**src/rtl/fma_dot_sequencer_if.sv**
```systemverilog
// fma_dot_sequencer_if: command, operand, fpfma and result signals of the dot-product sequencer
interface fma_dot_sequencer_if #(
  parameter int WIDTH = 32,
  parameter int LEN_WIDTH = 8
);
  logic start;
  logic [LEN_WIDTH-1:0] len;
  logic [WIDTH-1:0] init;
  logic [1:0] rnd_mode;
  logic busy;
  logic op_valid;
  logic op_ready;
  logic [WIDTH-1:0] op_a;
  logic [WIDTH-1:0] op_b;
  logic [WIDTH-1:0] fma_a;
  logic [WIDTH-1:0] fma_b;
  logic [WIDTH-1:0] fma_c;
  logic [1:0] fma_rnd;
  logic [WIDTH-1:0] fma_result;
  logic res_valid;
  logic res_ready;
  logic [WIDTH-1:0] res_data;
  logic [LEN_WIDTH-1:0] res_count;
  logic err;
  modport master (
    output start, len, init, rnd_mode, op_valid, op_a, op_b, fma_result, res_ready,
    input busy, op_ready, fma_a, fma_b, fma_c, fma_rnd, res_valid, res_data, res_count, err
  );
  modport slave (
    input start, len, init, rnd_mode, op_valid, op_a, op_b, fma_result, res_ready,
    output busy, op_ready, fma_a, fma_b, fma_c, fma_rnd, res_valid, res_data, res_count, err
  );
endinterface

```
**src/rtl/fma_dot_sequencer.sv**
```systemverilog
// fma_dot_sequencer: streams operand pairs into an fpfma and accumulates a dot product; FMA_DOT_NAN_ABORT_EN enables NaN early abort
module fma_dot_sequencer #(
  parameter int WIDTH = 32,
  parameter int LEN_WIDTH = 8,
  parameter int FMA_LAT = 1
) (
  input logic clk,
  input logic rst,
  fma_dot_sequencer_if.slave bus
);
  localparam int LAT_W = FMA_LAT > 1 ? $clog2(FMA_LAT) : 1;
  typedef enum logic [1:0] {IDLE, FETCH, WAIT, DONE} state_t;
  state_t r_state;
  logic r_busy, r_op_ready, r_res_valid, r_err;
  logic [WIDTH-1:0] r_fma_a, r_fma_b, r_fma_c, r_acc;
  logic [1:0] r_fma_rnd;
  logic [LEN_WIDTH-1:0] r_len, r_cnt, w_cnt_inc;
  logic [LAT_W-1:0] r_lat_cnt;
  logic w_nan, w_stop;
`ifdef FMA_DOT_NAN_ABORT_EN
  localparam int EXP_W = WIDTH == 64 ? 11 : WIDTH == 16 ? 5 : 8;
  assign w_nan = &bus.fma_result[WIDTH-2 -: EXP_W] & |bus.fma_result[WIDTH-EXP_W-2:0];
`else
  assign w_nan = 1'b0;
`endif
  assign w_cnt_inc = r_cnt + 1'b1;
  assign w_stop = w_cnt_inc == r_len || w_nan;
  assign bus.busy = r_busy;
  assign bus.op_ready = r_op_ready;
  assign bus.res_valid = r_res_valid;
  assign bus.err = r_err;
  assign bus.fma_a = r_fma_a;
  assign bus.fma_b = r_fma_b;
  assign bus.fma_c = r_fma_c;
  assign bus.fma_rnd = r_fma_rnd;
  assign bus.res_data = r_acc;
  assign bus.res_count = r_cnt;
  // Sequencer FSM with registered handshake, status and fpfma operand outputs
  always_ff @(posedge clk or posedge rst)
    if (rst) begin
      r_state <= IDLE;
      r_busy <= 1'b0;
      r_op_ready <= 1'b0;
      r_res_valid <= 1'b0;
      r_err <= 1'b0;
      r_fma_a <= '0;
      r_fma_b <= '0;
      r_fma_c <= '0;
      r_fma_rnd <= '0;
      r_acc <= '0;
      r_cnt <= '0;
      r_len <= '0;
      r_lat_cnt <= '0;
    end else begin
      case (r_state)
        IDLE: if (bus.start) begin
          r_len <= bus.len;
          r_fma_rnd <= bus.rnd_mode;
          r_acc <= bus.init;
          r_cnt <= '0;
          r_err <= 1'b0;
          r_busy <= 1'b1;
          r_op_ready <= bus.len != '0;
          r_res_valid <= bus.len == '0;
          r_state <= bus.len == '0 ? DONE : FETCH;
        end
        FETCH: if (bus.op_valid) begin
          r_fma_a <= bus.op_a;
          r_fma_b <= bus.op_b;
          r_fma_c <= r_acc;
          r_lat_cnt <= LAT_W'(FMA_LAT - 1);
          r_op_ready <= 1'b0;
          r_state <= WAIT;
        end
        WAIT: if (r_lat_cnt == '0) begin
          r_acc <= bus.fma_result;
          r_cnt <= w_cnt_inc;
          r_err <= r_err | w_nan;
          r_op_ready <= !w_stop;
          r_res_valid <= w_stop;
          r_state <= w_stop ? DONE : FETCH;
        end else r_lat_cnt <= r_lat_cnt - 1'b1;
        DONE: if (bus.res_ready) begin
          r_busy <= 1'b0;
          r_res_valid <= 1'b0;
          r_state <= IDLE;
        end
      endcase
    end
endmodule
```
**src/flat_wrapper.sv**
```systemverilog
// flat-port wrapper written by rule: the top's interface ports become plain ports
module fma_dot_sequencer_flat 
#(
  parameter int WIDTH = 32,
  parameter int LEN_WIDTH = 8,
  parameter int FMA_LAT = 1
)
  (clk, rst, bus_start, bus_len, bus_init, bus_rnd_mode, bus_op_valid, bus_op_a, bus_op_b, bus_fma_result, bus_res_ready, bus_busy, bus_op_ready, bus_fma_a, bus_fma_b, bus_fma_c, bus_fma_rnd, bus_res_valid, bus_res_data, bus_res_count, bus_err);
  fma_dot_sequencer_if #(.WIDTH(WIDTH), .LEN_WIDTH(LEN_WIDTH)) bus_i ();
  input logic clk;
  input logic rst;
  input wire logic [$bits(bus_i.start)-1:0] bus_start;
  input wire logic [$bits(bus_i.len)-1:0] bus_len;
  input wire logic [$bits(bus_i.init)-1:0] bus_init;
  input wire logic [$bits(bus_i.rnd_mode)-1:0] bus_rnd_mode;
  input wire logic [$bits(bus_i.op_valid)-1:0] bus_op_valid;
  input wire logic [$bits(bus_i.op_a)-1:0] bus_op_a;
  input wire logic [$bits(bus_i.op_b)-1:0] bus_op_b;
  input wire logic [$bits(bus_i.fma_result)-1:0] bus_fma_result;
  input wire logic [$bits(bus_i.res_ready)-1:0] bus_res_ready;
  output wire logic [$bits(bus_i.busy)-1:0] bus_busy;
  output wire logic [$bits(bus_i.op_ready)-1:0] bus_op_ready;
  output wire logic [$bits(bus_i.fma_a)-1:0] bus_fma_a;
  output wire logic [$bits(bus_i.fma_b)-1:0] bus_fma_b;
  output wire logic [$bits(bus_i.fma_c)-1:0] bus_fma_c;
  output wire logic [$bits(bus_i.fma_rnd)-1:0] bus_fma_rnd;
  output wire logic [$bits(bus_i.res_valid)-1:0] bus_res_valid;
  output wire logic [$bits(bus_i.res_data)-1:0] bus_res_data;
  output wire logic [$bits(bus_i.res_count)-1:0] bus_res_count;
  output wire logic [$bits(bus_i.err)-1:0] bus_err;
  assign bus_i.start = bus_start;
  assign bus_i.len = bus_len;
  assign bus_i.init = bus_init;
  assign bus_i.rnd_mode = bus_rnd_mode;
  assign bus_i.op_valid = bus_op_valid;
  assign bus_i.op_a = bus_op_a;
  assign bus_i.op_b = bus_op_b;
  assign bus_i.fma_result = bus_fma_result;
  assign bus_i.res_ready = bus_res_ready;
  assign bus_busy = bus_i.busy;
  assign bus_op_ready = bus_i.op_ready;
  assign bus_fma_a = bus_i.fma_a;
  assign bus_fma_b = bus_i.fma_b;
  assign bus_fma_c = bus_i.fma_c;
  assign bus_fma_rnd = bus_i.fma_rnd;
  assign bus_res_valid = bus_i.res_valid;
  assign bus_res_data = bus_i.res_data;
  assign bus_res_count = bus_i.res_count;
  assign bus_err = bus_i.err;
  fma_dot_sequencer #(.WIDTH(WIDTH), .LEN_WIDTH(LEN_WIDTH), .FMA_LAT(FMA_LAT)) u_core (.clk(clk), .rst(rst), .bus(bus_i));
endmodule
```
**config.mk**
```make
export PLATFORM = asap7
export DESIGN_NAME = fma_dot_sequencer_flat
export DESIGN_NICKNAME = d
export VERILOG_FILES = /design/src/rtl/fma_dot_sequencer_if.sv /design/src/rtl/fma_dot_sequencer.sv /design/src/flat_wrapper.sv
export SDC_FILE = /design/constraint.sdc
export NUM_CORES = 1
export LEC_CHECK = 0
export BUFFER_PORTS_ARGS = -buffer_cell BUFx2_ASAP7_75t_R
export CAP_MARGIN = 10
export CORE_MARGIN = 3
export CORE_UTILIZATION = 47
export CORNER = BC
export DETAILED_ROUTE_END_ITERATION = 16
export PLACE_DENSITY = 0.82
export SYNTH_ARGS = -nofsm -noshare
export SYNTH_HDL_FRONTEND = slang
export SYNTH_SLANG_ARGS = --single-unit
```
**constraint.sdc**
```tcl
# times in ps, capacitances in fF
create_clock -name clk -period 290 [get_ports clk]
set_clock_uncertainty 20 [all_clocks]
set_input_delay 29 -clock clk [delete_from_list [all_inputs] [get_ports clk]]
set_output_delay 29 -clock clk [all_outputs]
set_load 0.5 [all_outputs]
```
==> metrics.txt, run 1 <==
maximum achievable frequency around 3800 MHz; worst hold-check path type in2reg; CTS max path bufs 2; diode count 0; Final setup viols 0; total core area between 200 and 250 µm²; Slew headroom 32.2%; Fill cells 886; Die Ht around 21 µm; share of post-route cells with drive strength above 1 around 57%; htree depth 4; Num CTS Buffers 17; # Max-Cap Violations 0; worst-path fanout max 98; CTS tree done; crit start category flip-flop; DR vias around 11,000; cell count after synthesis between 700 and 800; fin crit share 89.7%; CP Data Arrival Time 287 ps; post-route cell area between 150 and 200 µm²; Initial Utilization around 48%; first-pass GRT wire length 5.54 mm; Area growth, synth to finish 58.9%; Min Clock Period, post-route approximately 260 ps; routability cong. a little under 0.6; clock sink count around 150; RSZ-0062 raised after global routing false; synth warn 1; Cell variety after synth 28; status completed; leak pwr about 87 nW; TNS Setup 0 ps; final hold slack ~1.8 ps; global route overflow 0; initial DRC count approximately 350; sequential area share after synthesis a little over half; Via density about 6.6; wire per inst 2.44 µm; # IOs approximately 290; Tot GR Track Use a little under 10%; P per Cell Area between 20,000 and 30,000 nW/µm²; Clock transition at path regs roughly 13 ps; detailed-route wire length between 4 and 5 mm; vias in the first global route between 9,000 and 10,000; largest net degree at the start of global routing 99; Layout Utilization 76.4%; post-synthesis register bit count ~150; final antenna-violating net count 0; # port buffers ~280; hpwl dp roughly 2.6 mm; Avg Inst Size Synth about 0.14 µm²; Peak VDD IR roughly 0.0094 V; DR DRC count 0; Pre-antenna DRT Iters 4; Area after DPL ~140 µm²; Post-CTS Setup Bufs 0; worst skew pair latency between 60 and 70 ps; kind of critical path reg2reg; endpoints failing hold 0; row count 55; Worst-Margin Slew ~220 ps; Clock Root Buffer BUFx4; worst path required time between 300 and 400 ps; Layout Nets ~1,700; Die ar. around 450 µm²; Synth Cell Area about 110 µm²; crit end category flip-flop; Die W approximately 21 µm; Slew Viols, Final 0
## per-layer routing
layer	GRT usage (%)	vias to the layer above	wire (µm)
M1	-	4010	-
M2	19.0	5898	1210
M4	6.87	188	751
M3	18.4	1184	1980
M7	0.112	-	0
M5	3.88	4	247
M6	0	2	0
## report_power, final
part	leakage, nW	switching [mW]	total (mW)	internal, mW
registers	18.4	0.157	1.52	1.37
logic	63.7	1.25	2.78	1.52
clock network	4.93	0.304	0.784	0.480
total	87.1	1.72	5.08	3.37
## through the flow
step | cells | total power, mW | setup WS (ps)
after floorplan | 923 | 3.21 | 76.9
after global placement | 1273 | 3.79 | 59.3
after detailed placement | 1273 | 3.82 | 56.2
after CTS | 1564 | 4.90 | 48.2
after global routing | 1719 | 5.23 | 26.3
final | 1719 | 5.08 | 29.7
## cell usage after synthesis
| cell | count | share of area [%] |
|---|---|---|
| XOR2x2 | 1 | 0.15 |
| OR3x1 | 35 | 2.8 |
| NAND3x1 | 1 | 0.15 |
| XNOR2x2 | 10 | 1.5 |
| OA22x2 | 2 | 0.27 |
| AO32x1 | 2 | 0.22 |
| OR4x1 | 4 | 0.38 |
| TIEHIx1 | 1 | 0.041 |
| AO21x1 | 175 | 14 |
| INVx1 | 146 | 5.9 |
| BUFx6f | 2 | 0.27 |
| INVx2 | 1 | 0.054 |
| OAI21x1 | 5 | 0.54 |
| NOR2x1 | 1 | 0.081 |
| BUFx3 | 1 | 0.081 |
| BUFx2 | 57 | 3.8 |
| DFFASRHQNx1 | 151 | 53 |
| AND3x1 | 4 | 0.32 |
| AND2x2 | 2 | 0.16 |
| TIELOx1 | 1 | 0.041 |
| NAND2x1 | 18 | 1.5 |
| OAI22x1 | 1 | 0.14 |
| OR5x1 | 1 | 0.11 |
| AOI21x1 | 2 | 0.22 |
| OR2x2 | 3 | 0.24 |
| AND4x1 | 1 | 0.095 |
| OA211x2 | 1 | 0.11 |
| OA21x2 | 144 | 14 |
## final timing paths
| kind | depth (start not counted) | end | slack (ps) | startpoint |
|---|---|---|---|---|
| max | 6 | u_core.bus.fma_a[20]$_DFFE_PP0P_ | 30 | u_core.r_state[0]$_DFFE_PP0P_ |
| min | 5 | u_core.bus.res_data[18]$_DFFE_PP0P_ | 2 | bus_fma_result[18] |
| max reg2reg | 6 | u_core.bus.fma_a[20]$_DFFE_PP0P_ | 30 | u_core.r_state[0]$_DFFE_PP0P_ |
| min reg2reg | 2 | u_core.bus.fma_c[11]$_DFFE_PP0P_ | 29 | u_core.bus.res_data[11]$_DFFE_PP0P_ |
| max in group asynchronous | 7 | u_core.bus.fma_a[13]$_DFFE_PP0P_ | 171 | rst |
| min in group asynchronous | 6 | u_core.bus.fma_c[6]$_DFFE_PP0P_ | 4 | rst |
## state kept, by name (all words and copies together) (netlist names)
register,flops
u_core.bus.fma_a,32
u_core.bus.fma_b,32
u_core.bus.fma_c,32
u_core.bus.res_data,32
u_core.bus.res_count,8
u_core.r_len,8
u_core.bus.fma_rnd,2
u_core.r_state,2
u_core.bus.busy,1
u_core.bus.op_ready,1
u_core.bus.res_valid,1
## worst max-delay path, stage by stage, from the launching register on
cell,delay (ps)
DFFASRHQNx1,45
INVx2,21
AND2x2,23
BUFx6f,30
AO21x1,27
OA21x2,16
BUFx2,13
## layout make-up
type	count	area, µm²	share of cell area [%]
Multi-Input combinational cell	413	39.7	23.2
Tap cell	110	3.21	1.87
Sequential cell	151	57.2	33.4
Inverter	147	6.47	3.77
Tie cell	152	6.65	3.88
Clock inverter	4	0.350	0.204
Timing Repair Buffer	716	52.9	30.8
Clock buffer	26	4.97	2.90
## placed cells by master (no fill, tap or decap), types with 2 or more instances in the layout
cell type,instances
INVx3,2
BUFx8,3
OA21x2,144
TIEHIx1,151
OR3x1,35
XNOR2x2,10
AND3x1,4
BUFx10,16
DFFASRHQNx1,151
OAI21x1,5
INVx1,145
NAND2x1,17
AO32x1,2
AND2x2,2
OR4x1,4
OR2x2,3
BUFx6f,8
BUFx2,701
INVx4,2
BUFx3,9
AO21x1,175
BUFx12,4
OA22x2,2
AOI21x1,2
## timing repair
action / 4_1_cts / 5_1_grt
gates resized for setup: 0 / 0
endpoints found under the hold margin: 155 / 104
setup endpoints to repair: 0 / 0
hold buffers: 261 / 155
## cell families (layout without fill, tap and decap cells)
group,count (synthesis),in the layout,synth area share (%)
flops,151,151,53.0
other cells,2,152,0.0810
simple gates,70,70,5.83
compound gates,332,332,29.3
xor+xnor,11,11,1.63
buf+inv,207,893,10.2
(Power assumes the default switching activity.)
==> run 2: changes to the inputs <==
--- a/config.mk
+++ b/config.mk
@@ -5,10 +5,13 @@
 export SDC_FILE = /design/constraint.sdc
 export NUM_CORES = 1
 export LEC_CHECK = 0
+export ABC_AREA = 1
 export BUFFER_PORTS_ARGS = -buffer_cell BUFx2_ASAP7_75t_R
 export CAP_MARGIN = 10
+export CELL_PAD_IN_SITES_DETAIL_PLACEMENT = 1
+export CELL_PAD_IN_SITES_GLOBAL_PLACEMENT = 2
 export CORE_MARGIN = 3
-export CORE_UTILIZATION = 47
+export CORE_UTILIZATION = 29
 export CORNER = BC
 export DETAILED_ROUTE_END_ITERATION = 16
 export PLACE_DENSITY = 0.82
==> metrics.txt, run 2 <==
status completed (unchanged); cell count after synthesis 789 (was 773); PostCTS Resize Cnt 0 (unchanged); worst r2r src u_core.r_state[0]$_DFFE_PP0P_ (unchanged); CTS tree done (unchanged); RSZ-0062 raised after global routing false (unchanged); Slew headroom 56.0% (was 32.2%); Tot GR Track Use 7.40% (was 9.76%); row count 70 (was 55); Worst path slowest cell DFFASRHQNx1 (unchanged); worst hold-check path type in2reg (unchanged); Area growth, synth to finish 62.1% (was 58.9%); total core area 363 µm² (was 225 µm²); Top delay family on crit path buffers and inverters (unchanged); R2R cell count 8 (was 6); Slew Viols, Final 0 (unchanged); hpwl dp 2.80 mm (was 2.55 mm); leak pwr 84.0 nW (was 87.1 nW); clock sink count 151 (unchanged); synth warn 1 (unchanged); post-synthesis register bit count 151 (unchanged); final hold slack 4.58 ps (was 1.75 ps); Pre-antenna DRT Iters 3 (was 4); Clock Root Buffer BUFx4 (unchanged); Clock transition at path regs 13 ps (about the same); final antenna-violating net count 0 (unchanged); CTS max path bufs 2 (unchanged); Avg Inst Size Synth 0.137 µm² (was 0.140 µm²); routability cong. 0.556 (was 0.579); global route overflow 0 (unchanged); dpl ws 35.1 ps (was 56.2 ps); # IOs 285 (unchanged); Buf/Inv on CP 5 (was 3); Worst Hold Depth 6 (was 5); CP Cell Sequence INVx1 -> NOR2x1 -> INVx1 -> BUFx6f -> AO21x1 -> BUFx2 -> AO21x1 -> BUFx2 (was INVx2 -> AND2x2 -> BUFx6f -> AO21x1 -> OA21x2 -> BUFx2); vias in the first global route 9,605 (was 9,522); worst r2r dst u_core.bus.res_data[23]$_DFFE_PP0P_ (was u_core.bus.fma_a[20]$_DFFE_PP0P_); Die Ht 25.3 µm (was 21.2 µm); Max stage delay on crit path 55 ps (was 45 ps); wire per inst 2.37 µm (was 2.44 µm); TNS Setup 0 ps (unchanged); largest net degree at the start of global routing 66 (was 99); worst hold endpoint u_core.bus.res_data[6]$_DFFE_PP0P_ (was u_core.bus.res_data[18]$_DFFE_PP0P_); top-area cell type share of the netlist area 53.1% (was 53.0%); DR vias 10,700 (was 11,300); DR WL M3 1.87 mm (was 1.98 mm); top cells by count, synth AO21x1, INVx1, DFFASRHQNx1 (was AO21x1, DFFASRHQNx1, INVx1); Peak VDD IR 0.00634 V (was 0.00943 V); initial DRC count 227 (was 346); htree depth 4 (unchanged); FFs w/ async S/R, synth 100% (unchanged); # port buffers 283 (unchanged); P per Cell Area 27,600 nW/µm² (was 29,600 nW/µm²); Num CTS Buffers 17 (unchanged); Initial Utilization 29.7% (was 48.1%); DR DRC count 0 (unchanged); maximum achievable frequency 3750 MHz (was 3840 MHz); Layout Nets 1,782 (was 1,741); detailed-route wire length 4.25 mm (was 4.19 mm); share of post-route cells with drive strength above 1 47.7% (was 56.7%); Routed M4 length 683 µm (was 751 µm); worst skew pair latency 64 ps (was 63 ps); Synth Cell Area 108 µm² (about the same); Worst-Margin Slew 141 ps (was 217 ps); worst-path fanout max 27 (was 98); endpoints failing hold 0 (unchanged); Via density 5.98 (was 6.57); Die ar. 639 µm² (was 448 µm²); first-pass GRT wire length 5.84 mm (was 5.54 mm); DRT M2 WL 1.46 mm (was 1.21 mm); CP Data Arrival Time 296 ps (was 287 ps); Min Clock Period, post-route 267 ps (was 260 ps); Cell variety after synth 29 (was 28); top post-synthesis cells by area DFFASRHQNx1, AO21x1, AND3x1 (was DFFASRHQNx1, AO21x1, OA21x2); most common cell after layout, fill and taps aside BUFx2 (unchanged); # Max-Cap Violations 0 (unchanged); Top FF cell, synth DFFASRHQNx1 (unchanged); area leader, netlist DFFASRHQNx1 (unchanged); most frequent cell after synthesis AO21x1 (unchanged); sequential area share after synthesis 53.1% (was 53.0%); worst path required time 319 ps (was 316 ps); FF-to-FF setup slack 23 ps (was 30 ps); final worst slack 23.3 ps (was 29.7 ps); total power 4.83 mW (was 5.08 mW); Die W 25.3 µm (was 21.2 µm); fin crit share 92.0% (was 89.7%); crit end category flip-flop (unchanged); crit start category flip-flop (unchanged); commonest non-fill, non-tap cells in the layout BUFx2, AO21x1, INVx1 (was BUFx2, AO21x1, DFFASRHQNx1, TIEHIx1, INVx1); kind of critical path reg2reg (unchanged); diode count 0 (unchanged); Final setup viols 0 (unchanged); HP Start bus_fma_result[6] (was bus_fma_result[18])
-- run 2: final cells by class --
cell class	instances	area [µm²]
fill	2646	189
timing repair buffer	730	54.0
inverter	159	7.03
tie	152	6.65
clock inverter	7	0.846
tap	140	4.08
multi-input combinational	428	39.9
sequential	151	57.2
clock buffer	24	4.83
-- run 2: cells by family (layout without fill, tap and decap cells) --
logic type	count (synthesis)	in the layout	synth area share, %
other cells	2	152	0.0812
compound gates	198	198	16.8
simple gates	223	223	19.1
flops	151	151	53.1
buf+inv	208	920	9.84
xor+xnor	7	7	1.06
-- run 2: how the worst max path moves through the flow --
| stage | from | endpoint | depth (start not counted) |
|---|---|---|---|
| after floorplan | u_core.bus.res_count[0]$_DFFE_PP0P_ | u_core.bus.op_ready$_DFFE_PP0P_ | 10 |
| after global placement | u_core.r_state[0]$_DFFE_PP0P_ | u_core.bus.res_data[11]$_DFFE_PP0P_ | 5 |
| after detailed placement | u_core.r_state[0]$_DFFE_PP0P_ | u_core.bus.res_data[11]$_DFFE_PP0P_ | 5 |
| after CTS | u_core.r_state[1]$_DFFE_PP0P_ | u_core.bus.fma_b[13]$_DFFE_PP0P_ | 6 |
| after global routing | u_core.r_state[0]$_DFFE_PP0P_ | u_core.bus.res_data[21]$_DFFE_PP0P_ | 8 |
| final | u_core.r_state[0]$_DFFE_PP0P_ | u_core.bus.res_data[23]$_DFFE_PP0P_ | 8 |
-- run 2: power breakdown --
part / internal [mW] / switching (mW)
combinational: 1.36 / 1.17
clock: 0.479 / 0.323
sequential: 1.27 / 0.229
-- run 2: stage by stage --
stage          area (µm²)  util (%)  cells
2_1_floorplan         114         -    939
3_3_place_gp          138      38.0   1334
3_5_place_dp          138      38.0   1334
4_1_cts               164      45.1   1642
5_1_grt               175      48.1   1791
6_report              175      48.1   1791
-- run 2: tightest hold or removal path: stages --
cell	delay (ps)
BUFx2	10
AND3x1	11
AO21x1	12
BUFx2	12
AO21x1	13
BUFx2	12
-- run 2: what timing repair did --
item / 4_1_cts / 5_1_grt
setup endpoints to repair: 0 / 0
setup buffers: 0 / 0
hold buffers: 277 / 149
endpoints found under the hold margin: 161 / 98
-- run 2: routing by layer --
metal	GRT usage (%)	vias to the layer above
M7	0	-
M3	13.4	699
M2	14.9	5799
M4	5.51	167
M1	-	4041
M5	2.91	2
M6	0	0
